`config.mk`:
```
export PLATFORM = asap7
export DESIGN_NAME = instr_prefetch_queue
export DESIGN_NICKNAME = d
export VERILOG_FILES = /design/src/rtl/instr_prefetch_queue_pkg.sv /design/src/rtl/instr_prefetch_queue_fifo.sv /design/src/rtl/instr_prefetch_queue.sv
export SDC_FILE = /design/constraint.sdc
export NUM_CORES = 1
export LEC_CHECK = 0
export ABC_CLOCK_PERIOD_IN_PS = 430
export BUFFER_PORTS_ARGS = -buffer_cell BUFx2_ASAP7_75t_R
export CORE_MARGIN = 1
export CORE_UTILIZATION = 45
export CORNER = TC
export DETAILED_ROUTE_END_ITERATION = 10
export PLACE_DENSITY = 0.73
export SYNTH_ARGS = -nofsm -noshare
export SYNTH_HDL_FRONTEND = slang
export SYNTH_HIERARCHICAL = 1
export SYNTH_MINIMUM_KEEP_SIZE = 0
export SYNTH_SLANG_ARGS = --single-unit
```
`constraint.sdc`:
```
# times in ps, capacitances in fF
create_clock -name clk_i -period 430 [get_ports clk_i]
set_clock_uncertainty 20 [all_clocks]
set_input_delay 43 -clock clk_i [delete_from_list [all_inputs] [get_ports clk_i]]
set_output_delay 43 -clock clk_i [all_outputs]
set_load 2 [all_outputs]
```
`src/rtl/instr_prefetch_queue_pkg.sv`:
```
// instr_prefetch_queue_pkg: shared FSM state, widths and queue entry type for the prefetch queue
package instr_prefetch_queue_pkg;
  localparam int XLEN = 32;
  localparam logic [XLEN-1:0] PC_STEP = 32'd4;
  typedef enum logic [1:0] {ST_IDLE, ST_RUN, ST_DRAIN} ipq_state_t;
  typedef struct packed {
    logic [XLEN-1:0] pc;
    logic [XLEN-1:0] inst;
  } ipq_entry_t;
endpackage

```
`src/rtl/instr_prefetch_queue_fifo.sv`:
```
// ipq_fifo: DEPTH x 64-bit queue of {pc, inst} entries with flush
// Ports: clk_i/rst_i clock and sync reset; flush_i empties the queue and wins over push/pop;
//        push_i/din_i write tail; pop_i/dout_o read head; full_o, empty_o, count_o occupancy.
module ipq_fifo
  import instr_prefetch_queue_pkg::*;
#(
  parameter int DEPTH = 4
) (
  input  logic                     clk_i,
  input  logic                     rst_i,
  input  logic                     flush_i,
  input  logic                     push_i,
  input  logic [2*XLEN-1:0]        din_i,
  input  logic                     pop_i,
  output logic [2*XLEN-1:0]        dout_o,
  output logic                     full_o,
  output logic                     empty_o,
  output logic [$clog2(DEPTH):0]   count_o
);
  localparam int AW = $clog2(DEPTH);
  localparam int CW = AW + 1;
  logic [2*XLEN-1:0] r_mem [DEPTH];
  logic [AW-1:0] r_wp, r_rp;
  logic [CW-1:0] r_cnt;
  logic w_push, w_pop;
  assign empty_o = r_cnt == '0;
  assign full_o  = r_cnt == CW'(DEPTH);
  assign count_o = r_cnt;
  assign dout_o  = r_mem[r_rp];
  assign w_pop   = pop_i & !empty_o;
  // a push into a full queue is legal only when the head leaves in the same cycle
  assign w_push  = push_i & (!full_o | w_pop);
  always_ff @(posedge clk_i) begin
    if (rst_i | flush_i) begin
      r_wp  <= '0;
      r_rp  <= '0;
      r_cnt <= '0;
    end else begin
      if (w_push) r_wp <= r_wp + AW'(1);
      if (w_pop) r_rp <= r_rp + AW'(1);
      r_cnt <= r_cnt + CW'(w_push) - CW'(w_pop);
    end
  end
  always_ff @(posedge clk_i) begin
    if (w_push & !flush_i) r_mem[r_wp] <= din_i;
  end
endmodule

```
`src/rtl/instr_prefetch_queue.sv`:
```
// instr_prefetch_queue: instruction fetch engine feeding decode through a small in-order queue
// Ports: clk_i/rst_i clock and sync active-high reset; start_i fetch enable;
//        imem_req_o/imem_addr_o/imem_rdy_i request channel; imem_rvalid_i/imem_rdata_i in-order responses;
//        redirect_i/redirect_pc_i flush and restart; inst_valid_o/inst_o/inst_pc_o/inst_ready_i decode side.
// Optional: define IPQ_BYPASS_EN to hand a response straight to decode when the queue is empty.
module instr_prefetch_queue
  import instr_prefetch_queue_pkg::*;
#(
  parameter int          DEPTH    = 4,
  parameter logic [31:0] RESET_PC = 32'h00000000
) (
  input  logic        clk_i,
  input  logic        rst_i,
  input  logic        start_i,
  output logic        imem_req_o,
  output logic [31:0] imem_addr_o,
  input  logic        imem_rdy_i,
  input  logic        imem_rvalid_i,
  input  logic [31:0] imem_rdata_i,
  input  logic        redirect_i,
  input  logic [31:0] redirect_pc_i,
  output logic        inst_valid_o,
  output logic [31:0] inst_o,
  output logic [31:0] inst_pc_o,
  input  logic        inst_ready_i
);
  localparam int CW = $clog2(DEPTH) + 1;
  ipq_state_t r_state, w_state_nxt;
  logic [XLEN-1:0] r_pc, r_rpc, w_redir_pc;
  logic [CW-1:0] r_out, r_disc, w_cnt, w_disc_ld;
  logic [2*XLEN-1:0] w_dout;
  ipq_entry_t w_head, w_push_ent;
  logic w_accept, w_resp, w_push, w_pop, w_byp, w_empty, w_full, w_room;
  // responses with nothing outstanding belong to requests from before reset
  assign w_resp     = imem_rvalid_i & (r_out != '0);
  assign w_room     = !w_full & (({1'b0, w_cnt} + {1'b0, r_out}) < (CW + 1)'(DEPTH));
  // the response landing in the redirect cycle is already accounted for
  assign w_disc_ld  = r_out - CW'(w_resp);
  assign w_redir_pc = {redirect_pc_i[31:2], 2'b00};
`ifdef IPQ_BYPASS_EN
  assign w_byp = w_resp & w_empty & inst_ready_i & !redirect_i & (r_state != ST_DRAIN);
`else
  assign w_byp = 1'b0;
`endif
  assign w_push       = w_resp & !redirect_i & (r_state != ST_DRAIN) & !w_byp;
  assign inst_valid_o = (!w_empty | w_byp) & (r_state != ST_DRAIN);
  assign w_pop        = inst_valid_o & inst_ready_i & !w_byp & !redirect_i;
  assign w_head       = w_dout;
  assign w_push_ent   = '{pc: r_rpc, inst: imem_rdata_i};
  assign inst_o       = !inst_valid_o ? '0 : w_byp ? imem_rdata_i : w_head.inst;
  assign inst_pc_o    = !inst_valid_o ? '0 : w_byp ? r_rpc : w_head.pc;
  assign imem_addr_o  = r_pc;
  assign w_accept     = imem_req_o & imem_rdy_i;
  always_comb begin
    w_state_nxt = r_state;
    imem_req_o  = 1'b0;
    case (r_state)
      ST_IDLE: w_state_nxt = start_i ? ST_RUN : ST_IDLE;
      ST_RUN: begin
        imem_req_o  = start_i & w_room & !redirect_i;
        w_state_nxt = redirect_i ? ((w_disc_ld != '0) ? ST_DRAIN : ST_RUN)
                    : (!start_i && r_out == '0) ? ST_IDLE : ST_RUN;
      end
      ST_DRAIN: w_state_nxt = (w_resp && r_disc == CW'(1)) ? ST_RUN : ST_DRAIN;
      default: w_state_nxt = ST_IDLE;
    endcase
  end
  always_ff @(posedge clk_i) begin
    if (rst_i) begin
      r_state <= ST_IDLE;
      r_pc    <= RESET_PC;
      r_rpc   <= RESET_PC;
      r_out   <= '0;
      r_disc  <= '0;
    end else begin
      r_state <= w_state_nxt;
      r_out   <= r_out + CW'(w_accept) - CW'(w_resp);
      if (redirect_i) begin
        r_pc   <= w_redir_pc;
        r_rpc  <= w_redir_pc;
        r_disc <= w_disc_ld;
      end else begin
        if (w_accept) r_pc <= r_pc + PC_STEP;
        if (w_push | w_byp) r_rpc <= r_rpc + PC_STEP;
        if (w_resp && r_state == ST_DRAIN) r_disc <= r_disc - CW'(1);
      end
    end
  end
  ipq_fifo #(.DEPTH(DEPTH)) u_fifo (
    .clk_i   (clk_i),
    .rst_i   (rst_i),
    .flush_i (redirect_i),
    .push_i  (w_push),
    .din_i   (w_push_ent),
    .pop_i   (w_pop),
    .dout_o  (w_dout),
    .full_o  (w_full),
    .empty_o (w_empty),
    .count_o (w_cnt)
  );
endmodule
```
==> flow_summary.yaml, run 1 <==
run_status:
  outcome: "complete, but fails checks"
  violations: "negative setup slack"
timing:
  slew_headroom_pct: 33.9
  setup_slack_ps: -7.74
  fmax_mhz: 2280
  fin_crit_sh_pct: 102
  final_max_slew_viol_count: 0
  hold_viol: 0
  max_slew.worst_pin.slew_ps: 211
  finalSetupViolCount: 5
  fin_crit_ps: 438
  worst_hold_slack_ps: 3.01
pwr:
  seq_power_share_pct: 46.9
  peakVddDrop_mv: 3.52
  power_frac_clock_pct: 26.7
  power.density_mw_per_mm2: 9270
  leakagePower_uw: 0.288
  netSwitchingPower_uw: 769
  intPower_uw: 1900
  pwr-share-comb_pct: 26.4
  p_sw_share_pct: 28.8
  total_power_uw: 2670
synthesis:
  syn_area_um2: 256
  synthArstFlopShare_pct: 0
  yosys_warnings: 33
  synth_cells: 2181
  synth_cell_type_count: 43
  ys_seq_area_share_pct: 37.9
  synthFlopType: "DFFHQNx1"
  postSynthAreaPerCell_um2: 0.117
  ys_ff_latch: 333
die:
  rows: 88
  die_x_um: 25.9
  ioPinCount: 169
  initial_core_util_pct: 45.3
  core_area_um2: 566
  die-height_um: 25.9
  die_area_um2: 668
min_path:
  hold_class: "input pin to flip-flop"
routing:
  routed_wl_um: 6000
  drc: 0
  vias: 19969
  drt_iter0_markers: 462
  ant_nets: 0
  firstDrtPassIters: 4
  post_drt_wl_per_cell_um: 2.30
  via_per_inst: 7.66
grt:
  grt_pass1_vias: 18268
  track_usage_pct: 10.3
  grt_first_pass_wirelength_um: 9240
  overflow: 0
  grt_max_degree: 93
finish:
  final_common_cell: "INVx1"
  diodes: 0
  finalNonFillerCells: 2607
  drive_gt1_share_pct: 33.2
  nFillCells: 2840
  syn2layout_area_growth_pct: 12.3
  nets: 2491
  final_cell_mix: "INVx1 (352), DFFHQNx1 (331), BUFx2 (327)"
critical_path:
  cp-end-kind: "output port"
  critPathArrivalTime_ps: 375
  crit_required_ps: 367
  max_stage_delay_ps: 78
  path_cells: "BUFx12f, BUFx10, OA211x2, AO21x1, AND2x2, BUFx2"
  worst-path-max-fanout: 44
  start_kind: "flip-flop"
  cp_slowest_cell: "DFFHQNx3"
  critical_path_class: "flip-flop to output port"
clocking:
  htreeDepth: 1
  clkSinkCount: 333
  cts_made_buffers: 20
  cts_root_buf: "BUFx8"
  clkTransAtPathRegs_ps: 21
  cts_tree: "done"
  clock_latency_ps: 92
  clk_path_buf_depth: 3
placement:
  dp.cells: 2399
  dp_hpwl_um: 3630
  port_buffers: 164
  gp_congestion: 0.565
run:
  drv_cap: 0
cell type report:
type,count,area [um^2],area share (%)
Clock buffer,29,7.49,2.61
Clock inverter,6,1.24,0.431
Inverter,355,15.6,5.42
Multi-Input combinational cell,1320,130,45.0
Sequential cell,333,97.1,33.8
Tap cell,176,5.13,1.78
Tie cell,10,0.437,0.152
Timing Repair Buffer,378,31.0,10.8
metrics by stage:
stage               worst slack (ps)  util, %  TNS [ps]  cell area [um^2]
floorplan                      -27.7        -     -27.7               257
global placement                22.7     46.8         0               265
detailed placement              17.2     46.8         0               265
CTS                             1.21     50.5         0               285
global route                   -6.31     50.8      -102               288
finish                         -7.74     50.8     -22.4               288
final timing paths:
check | from | to | slack (ps) | cells past startpoint
setup / recovery | flip-flop | inst_pc_o[31] | -8 | 6
hold / removal | imem_rdata_i[18] | u_fifo/r_mem[0][18] | 3 | 5
setup reg to reg | u_fifo/count_o[0] | u_fifo/count_o[2] | 29 | 10
hold reg to reg | u_fifo/r_mem[0][9] | u_fifo/r_mem[0][9] | 45 | 2
critical path, delay by kind of cell (launching register included):
kind	cells	cell delay [ps]
compound gates	2	75
simple gates	1	24
buf+inv	3	80
flops	1	78
cells in the mapped netlist (3+ instances only):
cell type / instances / area [um^2]
NOR2x1: 90 / 7.87
OR5x1: 13 / 1.52
OA211x2: 87 / 10.1
XNOR2x1: 4 / 0.700
AO31x2: 3 / 0.700
AO21x1: 275 / 24.1
BUFx3: 33 / 2.89
AO32x1: 19 / 2.22
OA31x2: 4 / 0.875
DFFHQNx1: 333 / 97.1
AND3x1: 150 / 13.1
AO221x1: 8 / 1.17
AO211x2: 3 / 0.700
NAND2x1: 93 / 8.14
OR2x2: 22 / 1.92
AOI21x1: 19 / 2.22
OR4x1: 28 / 2.86
INVx1: 353 / 15.4
NOR2x2: 4 / 0.583
AND4x1: 10 / 1.02
XNOR2x2: 13 / 2.08
AND5x1: 6 / 0.700
AND2x2: 82 / 7.17
OA21x2: 158 / 16.1
AOI211x1: 4 / 0.700
OAI21x1: 17 / 1.98
BUFx6f: 16 / 2.33
AO22x1: 7 / 0.919
AOI221x1: 7 / 1.43
NOR3x1: 3 / 0.481
OR3x1: 178 / 15.6
BUFx2: 123 / 8.97
flip-flops by register name (all words and copies together) (netlist names), named ones only:
signal / count
imem_addr_o: 30
r_disc: 3
r_out: 3
r_rpc: 30
r_state: 2
u_fifo/count_o: 3
u_fifo/r_mem: 256
u_fifo/r_rp: 2
u_fifo/r_wp: 2
per-layer routing:
layer,wire (um),part of all wire [%],vias up,track usage (%)
M7,0,0,-,0
M6,0,0,0,0
M5,98,1.6,0,1.22
M4,690,12,94,2.22
M3,2870,48,1358,21.2
M2,2340,39,10778,25.4
M1,-,-,7739,-
cell families (layout without fill, tap and decap cells):
group | after synthesis | in the layout | share of synthesized area (%)
other | 1 | 10 | 0.0171
AO/OA/AOI/OAI | 614 | 614 | 24.9
XOR/XNOR | 19 | 19 | 1.21
flip-flops | 333 | 333 | 37.9
AND/OR/NAND/NOR | 684 | 684 | 24.2
buffers and inverters | 527 | 768 | 11.6
adder cells (fa/ha/maj) | 3 | 3 | 0.211
power groups by stage:
stage / Clock [uW] / Combinational, uW / Sequential [uW]
finish: 711 / 705 / 1250
global route: 739 / 741 / 1250
CTS: 712 / 703 / 1250
detailed placement: 0 / 675 / 1280
global placement: 0 / 666 / 1280
floorplan: 0 / 601 / 1270
repair_timing:
item,in CTS,in global routing
gates resized for setup,4,16
pin swaps,0,25
setup buffers,2,6
endpoints found under the setup margin,64,64
endpoints found under the hold margin,190,2
gates cloned,0,3
hold buffers,160,2
Note: power is estimated with default switching activity, not from simulation.
==> run 2: changes to the inputs <==
--- a/config.mk
+++ b/config.mk
@@ -6,12 +6,13 @@
 export NUM_CORES = 1
 export LEC_CHECK = 0
 export ABC_CLOCK_PERIOD_IN_PS = 430
-export BUFFER_PORTS_ARGS = -buffer_cell BUFx2_ASAP7_75t_R
 export CORE_MARGIN = 1
 export CORE_UTILIZATION = 45
 export CORNER = TC
 export DETAILED_ROUTE_END_ITERATION = 10
-export PLACE_DENSITY = 0.73
+export DONT_BUFFER_PORTS = 1
+export HOLD_SLACK_MARGIN = 15.0
+export PLACE_DENSITY = 0.7
 export SYNTH_ARGS = -nofsm -noshare
 export SYNTH_HDL_FRONTEND = slang
 export SYNTH_HIERARCHICAL = 1
==> flow_summary.yaml, run 2 (synthesized netlist as in run 1, its figures left out) <==
die:
  die_area_um2: 668
  initial_core_util_pct: 45.3
  die_x_um: 25.9
  ioPinCount: 169
  core_area_um2: 566
  rows: 88
  die-height_um: 25.9
finish:
  finalNonFillerCells: 2645
  regMostFlops: "u_fifo/r_mem"
  ff_latch_area_um2: 97.1
  syn2layout_area_growth_pct: 12.7
  nets: 2530
  drive_gt1_share_pct: 34.1
  diodes: 0
  final_common_cell: "BUFx2"
  multi_input_area_um2: 129
  nFillCells: 2776
  largest_reg_flops: 256
  final_cell_mix: "BUFx2 (377), INVx1 (352), DFFHQNx1 (331)"
routing:
  via_per_inst: 7.65
  firstDrtPassIters: 6
  post_drt_wl_per_cell_um: 2.34
  routed_wl_um: 6190
  drc: 0
  wl_m2_um: 2290
  dr_wl_m4_um: 701
  drt_iter0_markers: 518
  top_layer: "M5"
  routed-wl-m3_um: 3100
  ant_nets: 0
  vias: 20224
min_path:
  hold_class: "input pin to flip-flop"
timing:
  setup_slack_ps: -25.6
  fin_crit_sh_pct: 106
  final_max_slew_viol_count: 0
  slew_headroom_pct: 22.7
  hold_viol: 0
  max_slew.worst_pin.slew_ps: 247
  fmax_mhz: 2190
  rsz0062_at_grt: "yes"
  fin_crit_ps: 456
  finalSetupViolCount: 22
critical_path:
  cp-end-kind: "output port"
  critPathArrivalTime_ps: 393
  crit_required_ps: 367
  max_stage_delay_ps: 78
  critical_path_buf_inv_count: 2
  worst-path-max-fanout: 112
  critical_path_class: "flip-flop to output port"
  cp_slowest_cell: "DFFHQNx3"
  path_cells: "BUFx3, BUFx16f, OA211x2, AO21x1, AND2x2"
  start_kind: "flip-flop"
  path_delay_family: "compound AO/OA/AOI/OAI gates"
pwr:
  leakagePower_uw: 0.285
  power.density_mw_per_mm2: 9420
  peakVddDrop_mv: 3.92
run_status:
  violations: "negative setup slack"
  outcome: "complete, but fails checks"
grt:
  overflow: 0
  grt_pass1_vias: 18684
  grt_first_pass_wirelength_um: 9610
  grt_max_degree: 113
  track_usage_pct: 10.8
clocking:
  clock_latency_ps: 91
  clkSinkCount: 333
  cts_root_buf: "BUFx8"
  cts_made_buffers: 20
  clk_path_buf_depth: 3
  clkTransAtPathRegs_ps: 18
  cts_tree: "done"
  htreeDepth: 1
placement:
  dp.cells: 2235
  port_buffers: 0
  dp_hpwl_um: 3610
  pre_cts_slack_ps: 19.0
  gp_congestion: 0.557
run:
  drv_cap: 0
run 2: routing by layer:
layer | vias up | GRT usage, %
M3 | 1333 | 23.0
M7 | - | 0
M2 | 10952 | 25.5
M5 | 0 | 1.29
M1 | 7816 | -
M4 | 123 | 2.34
M6 | 0 | 0
run 2: worst paths after layout:
| path | startpoint | endpoint | slack (ps) | cells past startpoint |
|---|---|---|---|---|
| worst max-delay path | flip-flop | inst_pc_o[8] | -26 | 5 |
| worst min-delay path | imem_rdata_i[31] | u_fifo/r_mem[0][31] | 20 | 6 |
| worst max register to register | r_out[1] | u_fifo/r_mem[0][13] | 9 | 9 |
| worst min register to register | u_fifo/r_rp[0] | flip-flop | 46 | 2 |
run 2: cell type report:
type | count | area share [%]
tie | 10 | 0.152
multi-input combinational | 1320 | 44.8
clock buffer | 31 | 2.77
sequential | 333 | 33.7
inverter | 355 | 5.40
clock inverter | 3 | 0.101
timing repair buffer | 417 | 11.3
tap | 176 | 1.78
run 2: through the flow:
step	utilization, %	hold slack, ps	TNS [ps]	total power [uW]	cell area, um^2
after floorplan	-	30.3	-27.7	1880	257
after global placement	44.6	21.3	0	1920	252
after detailed placement	44.6	22.8	0	1930	252
after CTS	50.9	15.5	0	2720	288
after global routing	51.0	17.2	-5.47	2790	289
final	51.0	20.2	-326	2720	289
run 2: worst register-to-register path, stage by stage, from the launching register on:
cell      delay [ps]
DFFHQNx1          57
NAND3x1           34
OA211x2           46
NAND2x1           20
INVx2             24
OA21x2            48
BUFx4             69
AND3x1            51
BUFx2             18
AO21x1            15
run 2: where the power goes:
| group | leakage [uW] | internal [uW] | switching (uW) |
|---|---|---|---|
| registers | 0.0740 | 1180 | 71.4 |
| logic | 0.198 | 370 | 372 |
| clock network | 0.0127 | 392 | 334 |
run 2: what timing repair did:
action                                  in CTS  in global routing
pin swaps                                    0                 13
setup buffers                                0                  1
endpoints found under the hold margin      205                  0
endpoints found under the setup margin      64                 51
hold buffers                               375                  0
==> run 3: changes to the inputs <==
--- a/config.mk
+++ b/config.mk
@@ -5,13 +5,14 @@
 export SDC_FILE = /design/constraint.sdc
 export NUM_CORES = 1
 export LEC_CHECK = 0
+export ABC_AREA = 1
 export ABC_CLOCK_PERIOD_IN_PS = 430
 export CORE_MARGIN = 1
 export CORE_UTILIZATION = 45
 export CORNER = TC
 export DETAILED_ROUTE_END_ITERATION = 10
 export DONT_BUFFER_PORTS = 1
-export HOLD_SLACK_MARGIN = 15.0
+export HOLD_SLACK_MARGIN = 5.0
 export PLACE_DENSITY = 0.7
 export SYNTH_ARGS = -nofsm -noshare
 export SYNTH_HDL_FRONTEND = slang
==> flow_summary.yaml, run 3 <==
clocking:
  cts_tree: "done"
  clk_path_buf_depth: 3
  cts_root_buf: "BUFx8"
  cts_made_buffers: 20
  clock_latency_ps: 95
  clkTransAtPathRegs_ps: 17
  clkSinkCount: 333
  htreeDepth: 1
synthesis:
  synth.most_common_cell: "INVx1"
  netlist.area_leader.share_pct: 31.9
  ys_top_cells_by_count: "INVx1 (343), DFFHQNx1 (333), AOI21x1 (311), AO21x1 (310), NOR2x1 (299)"
  syn_area_um2: 304
  postSynthAreaPerCell_um2: 0.123
  synth_top_area_cell: "DFFHQNx1"
  synth_cell_type_count: 42
  yosys_warnings: 33
  synth_cells: 2478
  synthArstFlopShare_pct: 0
  synthTopCellsByArea: "DFFHQNx1 (32%), NOR2x2 (13%), AOI21x1 (12%), AO21x1 (8.9%), NOR2x1 (8.6%)"
  synthFlopType: "DFFHQNx1"
  ys_ff_latch: 333
  ys_seq_area_share_pct: 31.9
grt:
  track_usage_pct: 9.88
  grt_first_pass_wirelength_um: 10200
  grt_max_degree: 129
  grt_pass1_vias: 19934
  overflow: 0
routing:
  drc: 0
  firstDrtPassIters: 4
  drt_iter0_markers: 319
  via_per_inst: 7.05
  ant_nets: 0
  routed_wl_um: 6540
  vias: 20784
  post_drt_wl_per_cell_um: 2.22
critical_path:
  crit_required_ps: 367
  start_kind: "flip-flop"
  critPathArrivalTime_ps: 368
  critical_path_class: "flip-flop to output port"
  cp-end-kind: "output port"
  worst-path-max-fanout: 128
timing:
  fmax_mhz: 2320
  fin_setup_tns_ps: -1.07
  worst_hold_slack_ps: 7.77
  slew_headroom_pct: 16.6
  rsz0062_at_grt: "no"
  max_slew.worst_pin.slew_ps: 267
  setup_slack_ps: -0.680
  fin_crit_sh_pct: 100
  final_max_slew_viol_count: 0
  hold_viol: 0
  fin_crit_ps: 431
  finalSetupViolCount: 2
finish:
  syn2layout_area_growth_pct: 9.30
  drive_gt1_share_pct: 32.3
  multi_input_area_um2: 175
  regMostFlops: "u_fifo/r_mem"
  nFillCells: 3240
  final_common_cell: "INVx1"
  ff_latch_area_um2: 97.1
  largest_reg_flops: 256
  nets: 2769
  final_cell_mix: "INVx1 (340), DFFHQNx1 (331), AOI21x1 (311)"
  diodes: 0
placement:
  dp_hpwl_um: 3980
  port_buffers: 0
  gp_congestion: 0.563
die:
  rows: 95
  die_x_um: 28.0
  initial_core_util_pct: 45.7
  ioPinCount: 169
  die-height_um: 28.0
  core_area_um2: 665
  die_area_um2: 784
run:
  drv_cap: 0
pwr:
  intPower_uw: 2060
  leakagePower_uw: 0.307
  seq_power_share_pct: 43.7
  netSwitchingPower_uw: 939
  peakVddDrop_mv: 4.33
  power_frac_clock_pct: 24.9
  power.density_mw_per_mm2: 9010
  p_sw_share_pct: 31.3
  pwr-share-comb_pct: 31.4
run_status:
  outcome: "complete, but fails checks"
  violations: "negative setup slack"
min_path:
  hold_class: "input pin to flip-flop"
## run 3: cell count changes in the layout (fill, tap and decap cells not counted), sizes merged, moves of 29 or more
cell,delta
BUF,-70
AOI21,+292
AO21,+34
OA21,-99
NOR2,+484
OA211,-83
OR3,-155
NAND2,+29
AND3,-121
## run 3: final cells by class
class	instances	share of cell area (%)
Timing Repair Buffer	345	8.45
Sequential cell	333	29.2
Inverter	358	4.82
Multi-Input combinational cell	1628	52.6
Clock buffer	33	2.54
Tap cell	238	2.09
Tie cell	10	0.132
Clock inverter	2	0.118
## run 3: worst paths after layout
| check | start | endpoint | slack, ps | depth (start not counted) |
|---|---|---|---|---|
| worst max-delay path | flip-flop | inst_o[2] | -0.7 | 5 |
| worst min-delay path | redirect_i | u_fifo/r_mem[3][38] | 8 | 5 |
| worst max register to register | u_fifo/count_o[0] | u_fifo/r_mem[3][24] | 10 | 9 |
| worst min register to register | r_disc[2] | r_disc[2] | 44 | 1 |
## run 3: power groups by stage
| stage | clock [uW] | combinational, uW | sequential (uW) |
|---|---|---|---|
| after CTS | 751 | 943 | 1310 |
| after global placement | 0 | 859 | 1340 |
| after floorplan | 0 | 804 | 1330 |
| final | 746 | 942 | 1310 |
| after global routing | 776 | 994 | 1320 |
| after detailed placement | 0 | 870 | 1340 |
## run 3: logic make-up after synthesis
| logic type | Yosys count | synth area share [%] |
|---|---|---|
| other | 1 | 0.0144 |
| AO/OA/AOI/OAI | 721 | 24.6 |
| flip-flops | 333 | 31.9 |
| AND/OR/NAND/NOR | 893 | 32.2 |
| XOR/XNOR | 11 | 0.585 |
| adder cells (fa/ha/maj) | 3 | 0.177 |
| buffers and inverters | 516 | 10.5 |
## run 3: worst max-delay path, stage by stage, from the launching register on
cell and delay (ps):
DFFHQNx3 81, BUFx16f 39, AO21x1 44, AO21x1 27
NAND2x1 15, AND2x2 23
## run 3: layer usage
metal	routed length [um]	vias up	GRT usage (%)
M7	0	-	0
M6	0	0	0
M5	136	0	1.33
M4	499	110	1.74
M3	3340	998	21.4
M2	2560	11491	23.1
M1	-	8185	-
## run 3: stage by stage
step / utilization (%) / cells / instance area (um^2) / power (uW) / setup slack (ps)
global route: 50.0 / 2947 / 332 / 3090 / 0.0593
detailed placement: 45.2 / 2607 / 300 / 2210 / 8.79
floorplan: - / 2487 / 305 / 2140 / 0.619
global placement: 45.2 / 2607 / 300 / 2200 / 14.9
CTS: 49.8 / 2941 / 331 / 3010 / 0.486
finish: 50.0 / 2947 / 332 / 3000 / -0.680
## run 3: timing repair
action / in CTS / in global routing
pin swaps: 0 / 2
setup buffers: 0 / 6
hold endpoints to repair: 207 / 0
cloned: 0 / 0
setup endpoints to repair: 54 / 216
hold buffers: 299 / 0
